File: config.mk
export PLATFORM = asap7
export DESIGN_NAME = mem_port_arbiter
export DESIGN_NICKNAME = d
export VERILOG_FILES = /design/src/rtl/mem_port_arbiter_pkg.sv /design/src/rtl/mem_port_arbiter_tag_delay_line.sv /design/src/rtl/mem_port_arbiter.sv
export SDC_FILE = /design/constraint.sdc
export NUM_CORES = 1
export LEC_CHECK = 0
export BUFFER_PORTS_ARGS = -buffer_cell BUFx2_ASAP7_75t_R
export CORE_MARGIN = 1.5
export CORE_UTILIZATION = 45
export CORNER = BC
export CTS_BUF_LIST = BUFx4_ASAP7_75t_R BUFx8_ASAP7_75t_R
export CTS_CLUSTER_SIZE = 8
export DETAILED_ROUTE_END_ITERATION = 12
export PLACE_DENSITY_LB_ADDON = 0.15
export SLEW_MARGIN = 30
export SYNTH_ARGS = -nofsm -noshare
export SYNTH_HDL_FRONTEND = slang
export SYNTH_HIERARCHICAL = 1
export SYNTH_MINIMUM_KEEP_SIZE = 0
export SYNTH_SLANG_ARGS = --single-unit
File: constraint.sdc
# times in ps, capacitances in fF
create_clock -name clk -period 330 [get_ports clk]
set_input_delay 33 -clock clk [delete_from_list [all_inputs] [get_ports clk]]
set_output_delay 33 -clock clk [all_outputs]
set_load 0.5 [all_outputs]
File: src/rtl/mem_port_arbiter_pkg.sv
// Shared definitions for the I/D memory port arbiter: requester IDs and the
// ownership tag carried alongside each in-flight memory request.
package mem_port_arbiter_pkg;

  localparam logic REQ_I = 1'b0;
  localparam logic REQ_D = 1'b1;

  typedef struct packed {
    logic valid;
    logic owner;
  } tag_t;

  localparam int TAG_W = $bits(tag_t);

endpackage

File: src/rtl/mem_port_arbiter_tag_delay_line.sv
// Ownership tag delay line matching the memory pipeline depth, plus the
// generic enable/reset register cell it is built from.
module Nbit_reg #(
  parameter int             N           = 1,
  parameter logic [N-1:0]   RESET_VALUE = '0
) (
  input  logic         clk,
  input  logic         rst,
  input  logic         we,
  input  logic [N-1:0] d,
  output logic [N-1:0] q
);

  always_ff @(posedge clk) begin
    if (rst)
      q <= RESET_VALUE;
    else if (we)
      q <= d;
  end

endmodule

module tag_delay_line
  import mem_port_arbiter_pkg::*;
#(
  parameter int LATENCY = 8
) (
  input  logic             clk,
  input  logic             rst,
  input  logic             gwe,
  input  logic [TAG_W-1:0] tag_in,
  output logic [TAG_W-1:0] tag_out
);

  logic [TAG_W-1:0] stage [0:LATENCY];

  assign stage[0] = tag_in;

  // Each register advances only with gwe so tags stay aligned with memory.
  for (genvar k = 0; k < LATENCY; k++) begin : g_stage
    Nbit_reg #(.N(TAG_W)) u_reg (
      .clk (clk),
      .rst (rst),
      .we  (gwe),
      .d   (stage[k]),
      .q   (stage[k+1])
    );
  end

  assign tag_out = stage[LATENCY];

endmodule

File: src/rtl/mem_port_arbiter.sv
// Round-robin arbiter sharing one fixed-latency memory port between the I and
// D miss paths, with per-requester in-flight limits and response steering.
module mem_port_arbiter
  import mem_port_arbiter_pkg::*;
#(
  parameter int ADDR_W  = 16,
  parameter int DATA_W  = 16,
  parameter int LATENCY = 8,
  parameter int MAX_OUT = 2
) (
  input  logic              clk,
  input  logic              gwe,
  input  logic              rst,
  input  logic              i_req,
  input  logic [ADDR_W-1:0] i_addr,
  input  logic              i_we,
  input  logic [DATA_W-1:0] i_wdata,
  output logic              i_gnt,
  output logic              i_rsp_valid,
  output logic [DATA_W-1:0] i_rsp_data,
  input  logic              d_req,
  input  logic [ADDR_W-1:0] d_addr,
  input  logic              d_we,
  input  logic [DATA_W-1:0] d_wdata,
  output logic              d_gnt,
  output logic              d_rsp_valid,
  output logic [DATA_W-1:0] d_rsp_data,
  output logic              mem_req_valid,
  output logic [ADDR_W-1:0] mem_addr,
  output logic              mem_we,
  output logic [DATA_W-1:0] mem_wdata,
  input  logic [DATA_W-1:0] mem_rsp_data
);

  localparam int               CNT_W   = $clog2(MAX_OUT + 1);
  localparam logic [CNT_W-1:0] CNT_MAX = CNT_W'(MAX_OUT);

  logic [CNT_W-1:0] cnt_i, cnt_d;
  logic             last_gnt;
  logic             active, elig_i, elig_d, grant, winner;
  tag_t             tag_in, tag_out;
  logic [TAG_W-1:0] tag_out_bits;

  // Saturating so a counter can never wrap even if inc/dec were misused.
  function automatic logic [CNT_W-1:0] next_count(input logic [CNT_W-1:0] c,
                                                  input logic inc, input logic dec);
    if (inc && !dec && c != CNT_MAX)
      return c + CNT_W'(1);
    else if (dec && !inc && c != '0)
      return c - CNT_W'(1);
    else
      return c;
  endfunction

  always_comb begin
    active = gwe && !rst;
    elig_i = i_req && (cnt_i < CNT_MAX);
    elig_d = d_req && (cnt_d < CNT_MAX);
    grant  = active && (elig_i || elig_d);
    if (elig_i && elig_d)
      winner = ~last_gnt;
    else
      winner = elig_d ? REQ_D : REQ_I;
  end

  assign i_gnt         = grant && (winner == REQ_I);
  assign d_gnt         = grant && (winner == REQ_D);
  assign mem_req_valid = grant;
  assign mem_addr      = (winner == REQ_D) ? d_addr  : i_addr;
  assign mem_we        = grant && ((winner == REQ_D) ? d_we : i_we);
  assign mem_wdata     = (winner == REQ_D) ? d_wdata : i_wdata;

  assign tag_in.valid = grant;
  assign tag_in.owner = winner;

  tag_delay_line #(.LATENCY(LATENCY)) u_tags (
    .clk     (clk),
    .rst     (rst),
    .gwe     (gwe),
    .tag_in  (tag_in),
    .tag_out (tag_out_bits)
  );

  assign tag_out     = tag_t'(tag_out_bits);
  assign i_rsp_valid = active && tag_out.valid && (tag_out.owner == REQ_I);
  assign d_rsp_valid = active && tag_out.valid && (tag_out.owner == REQ_D);
  assign i_rsp_data  = mem_rsp_data;
  assign d_rsp_data  = mem_rsp_data;

  always_ff @(posedge clk) begin
    if (rst) begin
      cnt_i    <= '0;
      cnt_d    <= '0;
      last_gnt <= REQ_D;
    end else if (gwe) begin
      cnt_i <= next_count(cnt_i, i_gnt, i_rsp_valid);
      cnt_d <= next_count(cnt_d, d_gnt, d_rsp_valid);
      if (grant)
        last_gnt <= winner;
    end
  end

endmodule
# Word-level counts from Yosys, hierarchy flattened
# Index checks and enable logic that the tools add are counted.
# word_totals
inputBits	87
memories	0
mem_bits_ro	0
register_bits	21
ram_bits	0
latch_bits	0
# classes
n_reduce_logical	32
eq_ne	2
order_cmp	2
n_bitwise	3
n_div	0
n_mux	9
n_shift	0
mul	0
add_sub_neg	4
# ops
operator	count
2-to-1 mux 16 bit	2
logical AND 1 bit	19
2-to-1 mux 2 bit	4
nonzero test 2 bit	4
AND reduction 2 bit	3
logical NOT 1 bit	5
adder 2 x 1 -> 2 bit, second input constant	2
< comparator 2 bit, second input constant	2
inequality test 2 bit, second input constant	2
subtractor 2 x 1 -> 2 bit, second input constant	2
2-to-1 mux 1 bit	3
inverter 1 bit	3
logical OR 1 bit	1

# Depth between registers and ports, before layout
# Gate-level depths: netlist of run 1.
# depth
depth_word	11
depth_mapped	6

# Cells and area by module
# The synthesis of run 1 kept the hierarchy.
# modules_own_cells
module	area_per_inst_um2	n_inst	seq_area_each_um2	cells_each
mem_port_arbiter	14.901	1	1.458	154
Nbit_reg	1.254	8	0.583	10

# Worst setup path before layout of run 1
# No wires, ideal clock.
# synth_path
path_kind	flip-flop to output port
start	reg cnt_d[1]
end	out mem_addr[10]
t_required_ps	297.0
stages_incl_launch_ff	7
t_arrival_ps	147.3
path_slack_ps	149.7
cell_sequence	DFFHQNx1 > AND2x2 > OAI21x1 > INVx4 > BUFx4f > AND2x2 > AO21x2
# synth_between
elab_chain_cells	5
# synth_lines
item	line_no	source
start: declaration	mem_port_arbiter.sv:38	logic [CNT_W-1:0] cnt_i, cnt_d;
start signal: assignment	mem_port_arbiter.sv:97	cnt_d <= next_count(cnt_d, d_gnt, d_rsp_valid);
< comparator 2 bit *	mem_port_arbiter.sv:58	elig_d = d_req && (cnt_d < CNT_MAX);
logical AND 1 bit *	mem_port_arbiter.sv:58	
2-to-1 mux 1 bit or logical AND 1 bit (tied branches)	mem_port_arbiter.sv:63, mem_port_arbiter.sv:60	
2-to-1 mux 1 bit *	mem_port_arbiter.sv:60	if (elig_i && elig_d)
2-to-1 mux 16 bit *	mem_port_arbiter.sv:69	assign mem_addr = (winner == REQ_D) ? d_addr : i_addr;
end: declaration	mem_port_arbiter.sv:29	output logic [ADDR_W-1:0] mem_addr,
# Every way passes the cells marked *; elsewhere a longest branch is shown, timed or not.

# Worst setup path after layout of run 1
# layout_path
start	reg cnt_d[1]
end	out mem_wdata[8]
# layout_between
elab_chain_cells	5
# layout_lines
item	line_no	source
< comparator 2 bit *	mem_port_arbiter.sv:58	
logical AND 1 bit *	mem_port_arbiter.sv:58	
2-to-1 mux 1 bit or logical AND 1 bit (tied branches)	mem_port_arbiter.sv:63, mem_port_arbiter.sv:60	
2-to-1 mux 1 bit *	mem_port_arbiter.sv:60	
2-to-1 mux 16 bit *	mem_port_arbiter.sv:71	assign mem_wdata = (winner == REQ_D) ? d_wdata : i_wdata;
end: declaration	mem_port_arbiter.sv:31	output logic [DATA_W-1:0] mem_wdata,
# Marked as above.

==> impl_metrics.csv, run 1 <==
group,metric,value,unit
synthesis,synth-compound-area-share,25.6,%
run,max_cap_violations,0,
hold_path,hold_depth,2,
sta,grt_setup_unrepaired,"false",
die,ios,157,
die,rows,27,
synthesis,synth.avg_cell_area,0.107,sq um
global_route,first_global_vias,1896,
synthesis,synth_xor_area_share,0.643,%
sta,worst_slack,89.2,ps
sta,worst_pin_slew,85.4,ps
layout,nFillCells,323,
layout,layout_commonest_cell,"BUFx2",
synthesis,ys_seq_area_share,24.6,%
sta,relSlewSlack,73.3,%
critical_path,worstSetupStartpointType,"flip-flop",
placed_design,io_buffers,108,
detailed_routing,routed_via_density,5.78,
die,die_x,10.4,microns
power,p_leak,0.0207,uW
placed_design,dp_slack,111,ps
sta,slew_violations,0,
synthesis,synthesis.area,24.9,sq um
placed_design,dp.cells,358,
layout,diodes,0,
layout,final_cell_mix,"BUFx2 (108), AND2x2 (36), AO21x2 (27)",
synthesis,ys_types,25,
detailed_routing,drt_pass1_iterations,3,
sta,tns,0,ps
layout,postLayoutCoreUtil,59.1,%
critical_path,path_class,"reg -> out",
critical_path,critical_path_arrival,208,ps
critical_path,worst-r2r-cell-count,5,
critical_path,cp.required,297,ps
clocking,postCtsSetupBuffers,0,
layout,nets,396,
synthesis,yosys.area.top_type_share,24.6,%
critical_path,crit_fanout,37,
placed_design,place_congestion,0.502,
sta,hold_viol,0,
synthesis,synth-simple-area-share,32.2,%
synthesis,ys_ff_latch,21,
sta,hold_ws,22.9,ps
clocking,postCtsHoldBufs,0,
clocking,clkTransAtPathRegs,17,ps
hold_path,min_from,"rst",
status,status,"complete, no violations",
synthesis,yosysWarningCount,41,
global_route,grt_first_pass_wirelength,927,microns
detailed_routing,vias,2093,
clocking,cts-root-buf,"BUFx4",
synthesis,synthAdderAreaFrac,0,%
detailed_routing,wl_m4,89,microns
detailed_routing,drc,0,
synthesis,synth_comb_area_leader,"simple AND/OR/NAND/NOR gates",
detailed_routing,routed_wl,603,microns
layout,syn_to_final_growth,27.9,%
synthesis,synth_fp_nets,321,
clocking,insertion_delay,39,ps
die,core-area,53.9,sq um
clocking,htree_levels,1,
layout,drive_gt1_share,67.2,%
die,dieArea,109,sq um
sta,skew,1.28,ps
detailed_routing,drt-m2-wl,241,microns
power,power_density,7900,nW/um^2
critical_path,timing.rr.end,"cnt_d[0]",
clocking,cts_tree,"done",
clocking,cts_buffers,3,
detailed_routing,wl_m3,215,microns
clocking,clock_path_buffers,2,
detailed_routing,drtIter0Drc,94,
global_route,grt_usage,6.45,%
critical_path,r2r_slack,152,ps
critical_path,r2r-start,"cnt_d[1]",
die,die_y,10.4,microns
detailed_routing,antenna_left,0,
sta,finalCritPeriodShare,73.0,%
global_route,grt_max_degree,38,
die,start_util,46.2,%
clocking,cts_sinks,21,
hold_path,hold_class,"in -> reg",
detailed_routing,wire_per_inst,1.67,microns
placed_design,dp_hpwl,494,microns
global_route,overflow,0,
synthesis,yosysTopAreaCell,"DFFHQNx1",
layout,fin_cells,362,
sta,setup_viol,0,
synthesis,synth_area_leaders,"DFFHQNx1 (25%), AND2x2 (13%), AO21x2 (11%), BUFx2 (11%), AOI21x1 (7.5%)",
sta,fmax,4150,MHz
synthesis,netlist_instances,234,
power,vdd_drop_max,1990,uV
sta,period_needed,241,ps
clocking,cts.repair.resized,0,
critical_path,end_kind,"primary output",
hold_path,holdPathEnd,"u_tags/g_stage[4].u_reg/q[0]",
-- cells in the mapped netlist --
| master | count |
|---|---|
| NAND3x1 | 1 |
| AOI21x1 | 16 |
| OR2x2 | 18 |
| OR4x2 | 1 |
| INVx1 | 21 |
| AND4x1 | 3 |
| AO21x2 | 27 |
| OA211x2 | 2 |
| AND2x2 | 36 |
| AO21x1 | 6 |
| XNOR2x2 | 1 |
| INVx2 | 3 |
| BUFx2 | 37 |
| BUFx6f | 1 |
| NOR3x1 | 2 |
| NAND2x1 | 19 |
| INVx4 | 1 |
| BUFx4f | 2 |
| AND3x1 | 6 |
| AO32x1 | 1 |
| OAI21x1 | 3 |
| OR4x1 | 2 |
| OA31x2 | 1 |
| DFFHQNx1 | 21 |
| OA21x2 | 3 |
-- through the flow --
stage | cell area [sq um] | power, uW
2_1_floorplan | 24.9 | 162
3_5_place_dp | 31.5 | 198
3_3_place_gp | 31.5 | 198
6_report | 31.9 | 252
4_1_cts | 31.9 | 253
5_1_grt | 31.9 | 260
-- power by group --
| part | switching (uW) | internal, uW | total, uW |
|---|---|---|---|
| sequential | 2.22 | 98.9 | 101 |
| clock | 29.2 | 29.0 | 58.2 |
| combinational | 35.5 | 56.9 | 92.4 |
-- final cells by class --
| cell class | count | area (sq um) | area share, % |
|---|---|---|---|
| clock buffers | 4 | 0.408 | 1.28 |
| inverters | 25 | 1.18 | 3.70 |
| multi-input cells | 148 | 14.6 | 45.6 |
| flip-flops and latches | 21 | 6.12 | 19.2 |
| well taps | 54 | 1.57 | 4.94 |
| repair buffers | 110 | 8.05 | 25.2 |
-- logic make-up after synthesis --
family / after synthesis
flops: 21
xor+xnor: 1
compound gates: 59
buf+inv: 65
simple gates: 88
-- critical path: stages, from the launching register on --
cell	delay, ps
DFFHQNx1	48
AND2x2	24
OAI21x1	10
INVx4	20
AND2x2	25
AO21x2	17
BUFx2	13
-- layer usage --
layer | share of wire [%] | up-vias | track usage, %
M2 | 40 | 980 | 15.0
M6 | 0.33 | 0 | 0.467
M1 | - | 869 | -
M3 | 36 | 143 | 10.3
M5 | 9.0 | 18 | 3.25
M7 | 0 | - | 0
M4 | 15 | 83 | 3.14
-- state kept, by name (all words and copies together), names as in the netlist --
name                    cells
u_tags/g_stage.u_reg/q     16
cnt_i                       2
last_gnt                    1
cnt_d                       2
-- worst max path at each step --
| stage | start | to | depth (start not counted) | slack, ps |
|---|---|---|---|---|
| 2_1_floorplan | cnt_d[1] | mem_addr[10] | 6 | 150 |
| 3_3_place_gp | rst | mem_we | 5 | 113 |
| 3_5_place_dp | rst | mem_we | 5 | 111 |
| 4_1_cts | cnt_d[1] | mem_wdata[6] | 5 | 93 |
| 5_1_grt | cnt_d[1] | mem_wdata[12] | 6 | 83 |
| 6_report | cnt_d[1] | mem_wdata[8] | 6 | 89 |
No activity file was read; power rests on OpenSTA's default activity.
==> inputs of run 2 (changes only) <==
- CORE_UTILIZATION: 45 -> 38
- clock period: 330 -> 200 ps (I/O delays scaled with it)
==> run 2 against run 1 <==
The run now ends with setup timing unresolved. Global-route usage is 0.15 points higher. Setup slack worse by 97 ps. Via count grew 3.5%. Core utilization fell by 6.2 points. Critical endpoint is now mem_addr[9].
==> impl_metrics.csv, run 2 (same netlist as run 1, synthesis figures left out) <==
group,metric,value,unit
status,status,"complete, but fails checks",
status,violations,"setup timing",
power,power_density,12700,nW/um^2
run,max_cap_violations,0,
layout,final_cell_mix,"BUFx2 (109), AND2x2 (36), AO21x2 (27)",
layout,postLayoutCoreUtil,52.9,%
placed_design,place_congestion,0.528,
critical_path,r2r_slack,32,ps
detailed_routing,wire_per_inst,1.82,microns
detailed_routing,drc,0,
layout,largest_reg_flops,16,
clocking,cts_buffers,3,
layout,nets,410,
placed_design,dp.cells,364,
clocking,htree_levels,1,
power,vdd_drop_max,3300,uV
layout,syn_to_final_growth,33.7,%
critical_path,worstSetupStartpointType,"flip-flop",
placed_design,placed_area,31.8,sq um
critical_path,critical_path_arrival,188,ps
detailed_routing,routed_via_density,5.70,
global_route,first_global_vias,2026,
critical_path,crit_fanout,18,
power,p_leak,0.0220,uW
clocking,cts_sinks,21,
die,start_util,39.6,%
global_route,grt_first_pass_wirelength,1050,microns
clocking,insertion_delay,40,ps
clocking,clock_path_buffers,2,
global_route,grt_max_degree,26,
placed_design,io_buffers,108,
placed_design,dp_hpwl,563,microns
die,die_y,11.1,microns
sta,worst_pin_slew,52.8,ps
sta,hold_viol,0,
die,dieArea,123,sq um
layout,fin_area,33.3,sq um
detailed_routing,wl_m4,97,microns
sta,relSlewSlack,83.5,%
layout,drive_gt1_share,68.9,%
detailed_routing,drtIter0Drc,23,
sta,grt_setup_unrepaired,"true",
die,core-area,63.0,sq um
layout,diodes,0,
detailed_routing,routed_wl,691,microns
die,rows,29,
layout,top_regs,"u_tags/g_stage.u_reg/q: 16 flops, cnt_d: 2 flops, cnt_i: 2 flops",
hold_path,hold_class,"in -> reg",
sta,skew,2.41,ps
die,ios,157,
critical_path,cp.required,180,ps
layout,largest_register,"u_tags/g_stage.u_reg/q",
detailed_routing,vias,2167,
sta,period_needed,208,ps
sta,worst_slack,-7.56,ps
layout,fin_cells,380,
detailed_routing,antenna_left,0,
sta,setup_viol,32,
sta,finalCritPeriodShare,104,%
sta,fmax,4820,MHz
clocking,cts-root-buf,"BUFx4",
clocking,cts_tree,"done",
global_route,overflow,0,
global_route,grt_usage,6.61,%
critical_path,path_class,"reg -> out",
detailed_routing,wl_m3,263,microns
layout,layout_commonest_cell,"BUFx2",
detailed_routing,drt-m2-wl,268,microns
die,die_x,11.1,microns
clocking,clkTransAtPathRegs,17,ps
detailed_routing,drt_pass1_iterations,2,
critical_path,end_kind,"primary output",
sta,slew_violations,0,
## run 2: stage by stage
stage / TNS, ps / setup slack [ps] / power (uW) / hold WS (ps)
detailed placement: 0 / 22.9 / 329 / 34.4
global route: -342 / -11.6 / 437 / 3.72
global placement: 0 / 24.3 / 329 / 35.1
finish: -190 / -7.56 / 422 / 2.55
floorplan: 0 / 32.7 / 268 / 14.7
CTS: -255 / -8.98 / 424 / 2.90
## run 2: path summary, 6_finish.rpt
path / start / endpoint / cells past startpoint
worst max-delay path: cnt_d[1] / mem_addr[9] / 6
worst min-delay path: rst / u_tags/g_stage[0].u_reg/q[1] / 3
worst max register to register: cnt_d[1] / cnt_d[0] / 7
worst min register to register: last_gnt / last_gnt / 1
## run 2: report_power, final
group,switching (uW),internal [uW]
clock network,51.0,37.8
registers,3.47,163
logic,63.8,103
total,118,304
## run 2: layer usage
metal / part of all wire [%] / track usage [%] / vias up
M6: 0 / 0.103 / 0
M5: 8.8 / 3.17 / 6
M3: 38 / 11.4 / 141
M1: - / - / 897
M7: 0 / 0 / -
M2: 39 / 14.4 / 1029
M4: 14 / 3.59 / 94
## run 2: worst max-delay path: stages (launching register included)
cell and delay (ps):
DFFHQNx1 43, AND2x2 19, OAI21x1 9, BUFx6f 19, BUFx10 21, AO21x2 19
BUFx2 13
## run 2: timing repair
action                                 4_1_cts  5_1_grt
pin swaps                                    2        2
setup endpoints to repair                   34       33
endpoints found under the hold margin        1        0
cloned                                       5        0
resized for setup                            8        1
hold buffers                                 1        0
setup buffers                                3        3
## run 2: layout make-up
| type | count | area (sq um) |
|---|---|---|
| Timing Repair inverter | 4 | 0.277 |
| Clock buffer | 3 | 0.306 |
| Clock inverter | 1 | 0.0583 |
| Timing Repair Buffer | 120 | 9.14 |
| Multi-Input combinational cell | 148 | 14.6 |
| Sequential cell | 21 | 6.12 |
| Fill cell | 388 | 29.7 |
| Tap cell | 58 | 1.69 |
| Inverter | 25 | 1.18 |
==> inputs of run 3 (changes only) <==
- CELL_PAD_IN_SITES_DETAIL_PLACEMENT: default -> 1
- CELL_PAD_IN_SITES_GLOBAL_PLACEMENT: default -> 1
- CORE_MARGIN: 1.5 -> default
- CORE_UTILIZATION: 38 -> 26
==> run 3 against run 2 <==
The run still ends with setup timing unresolved. Sequential share of layout area fell by 0.080 points. Sequential power barely moved. Hold slack improved by 8.9 ps. First-iteration DRC count fell by 4.3%. Clock power rose by 11%. Register-to-register slack got worse by 5 ps. Via count fell by 1.1%. Global-route usage fell by 0.93 points. Setup slack got worse by 1.3 ps. Critical path depth did not move. Largest power group is now registers.
==> impl_metrics.csv, run 3 (same netlist as run 1, synthesis figures left out) <==
group,metric,value,unit
sta,period_needed,209,ps
global_route,grtUsagem2,12.2,%
clocking,cts_buffers,3,
placed_design,io_buffers,108,
hold_path,min_from,"gwe",
critical_path,critical_path_arrival,189,ps
critical_path,path_class,"reg -> out",
sta,slew_violations,0,
status,status,"complete, but fails checks",
placed_design,place_congestion,0.511,
global_route,grt_usage,5.68,%
placed_design,dp_hpwl,528,microns
die,core-area,91.9,sq um
critical_path,cp_cell_sequence,"AND2x2 > OAI21x1 > BUFx6f > BUFx10 > AO21x2 > BUFx2",
power,power_density,12800,nW/um^2
global_route,grt_first_pass_wirelength,1020,microns
critical_path,critPathMaxStageDelay,43,ps
detailed_routing,routed_via_density,5.53,
sta,hold_viol,0,
detailed_routing,drtIter0Drc,22,
global_route,grt_max_degree,28,
clocking,insertion_delay,39,ps
global_route,top_usage_layer,"M2",
run,max_cap_violations,0,
layout,nets,406,
layout,layout_commonest_cell,"BUFx2",
hold_path,hold_class,"in -> reg",
die,die_x,11.8,microns
clocking,clock_path_buffers,2,
layout,diodes,0,
layout,largest_reg_flops,16,
sta,finalCritPeriodShare,104,%
die,dieArea,139,sq um
detailed_routing,routed_wl,668,microns
hold_path,holdPathEnd,"u_tags/g_stage[4].u_reg/q[0]",
sta,grt_setup_unrepaired,"true",
critical_path,cp.required,180,ps
critical_path,r2r_slack,26,ps
clocking,htree_levels,1,
hold_path,hold_depth,3,
layout,drive_gt1_share,68.6,%
global_route,overflow,0,
sta,worst_slack,-8.85,ps
global_route,grt_use_m3,10.5,%
detailed_routing,drt_pass1_iterations,2,
critical_path,crit_cells,6,
layout,syn_to_final_growth,34.3,%
sta,skew,1.38,ps
sta,worst_pin_slew,53.3,ps
sta,tns,-221,ps
power,p_leak,0.0219,uW
detailed_routing,vias,2144,
layout,final_cell_mix,"BUFx2 (108), AND2x2 (36), AO21x2 (27)",
critical_path,end_kind,"primary output",
critical_path,worstSetupStartpointType,"flip-flop",
layout,largest_register,"u_tags/g_stage.u_reg/q",
detailed_routing,antenna_left,0,
status,violations,"setup timing",
critical_path,timing.rr.end,"cnt_i[1]",
global_route,first_global_vias,2179,
clocking,clkTransAtPathRegs,18,ps
sta,hold_ws,11.5,ps
critical_path,path_buf_inv,3,
power,vdd_drop_max,3210,uV
critical_path,crit_fanout,18,
die,start_util,27.1,%
critical_path,worst-r2r-cell-count,7,
die,ios,157,
clocking,postCtsHoldBufs,0,
critical_path,critical_path.slowest_cell,"DFFHQNx1",
detailed_routing,wire_per_inst,1.72,microns
sta,fmax,4790,MHz
global_route,use_m4,2.47,%
clocking,cts-root-buf,"BUFx4",
die,rows,35,
layout,top_regs,"u_tags/g_stage.u_reg/q: 16 flops, cnt_d: 2 flops, cnt_i: 2 flops",
clocking,cts_sinks,21,
sta,setup_viol,32,
sta,relSlewSlack,83.3,%
clocking,cts_tree,"done",
critical_path,cp_top_family,"buffers and inverters",
detailed_routing,drc,0,
die,die_y,11.8,microns
critical_path,r2r-start,"cnt_d[1]",
==> run 3: per-stage QoR <==
step	power, uW	setup WS, ps	cell area, sq um	util (%)	cells
after detailed placement	329	18.7	32.1	34.9	375
after floorplan	268	32.7	24.9	-	234
after global placement	329	19.3	32.1	34.9	375
final	430	-8.85	33.5	36.5	388
after global routing	445	-16.8	33.5	36.5	388
after CTS	435	-7.29	33.5	36.5	388
==> run 3: worst max-delay path by stage <==
stage	from	end	slack (ps)
2_1_floorplan	cnt_d[1]	mem_addr[10]	33
3_3_place_gp	cnt_d[1]	cnt_d[0]	19
3_5_place_dp	cnt_d[1]	cnt_d[0]	19
4_1_cts	cnt_d[1]	mem_addr[15]	-7
5_1_grt	cnt_d[1]	mem_wdata[4]	-17
6_report	cnt_d[1]	mem_wdata[2]	-9
==> run 3: metal layers <==
layer	routed length (microns)	share of wire, %
M2	250	37
M3	260	39
M4	95	14
M5	61	9.1
M6	1	0.15
M7	0	0
==> run 3: tightest hold or removal path, cell delays in order <==
cell and delay [ps]:
BUFx2 21, NAND2x1 15, AOI21x1 7
==> run 3: where the power goes <==
group / switching [uW] / internal, uW / total [uW]
sequential: 3.39 / 163 / 166
combinational: 63.2 / 102 / 165
clock: 50.5 / 48.0 / 98.5
==> run 3: what timing repair did <==
| item | in CTS | in global routing |
|---|---|---|
| endpoints found under the setup margin | 34 | 34 |
| setup buffers | 5 | 0 |
| gates cloned | 4 | 0 |
| gates resized for setup | 12 | 0 |
| pin swaps | 2 | 0 |
==> run 3: area by class of cell <==
class | instances | area, sq um
clock buffers | 4 | 0.408
repair buffers | 117 | 8.95
flip-flops and latches | 21 | 6.12
inverters | 25 | 1.18
fillers | 621 | 58.4
well taps | 70 | 2.04
repair inverters | 3 | 0.219
multi-input cells | 148 | 14.6
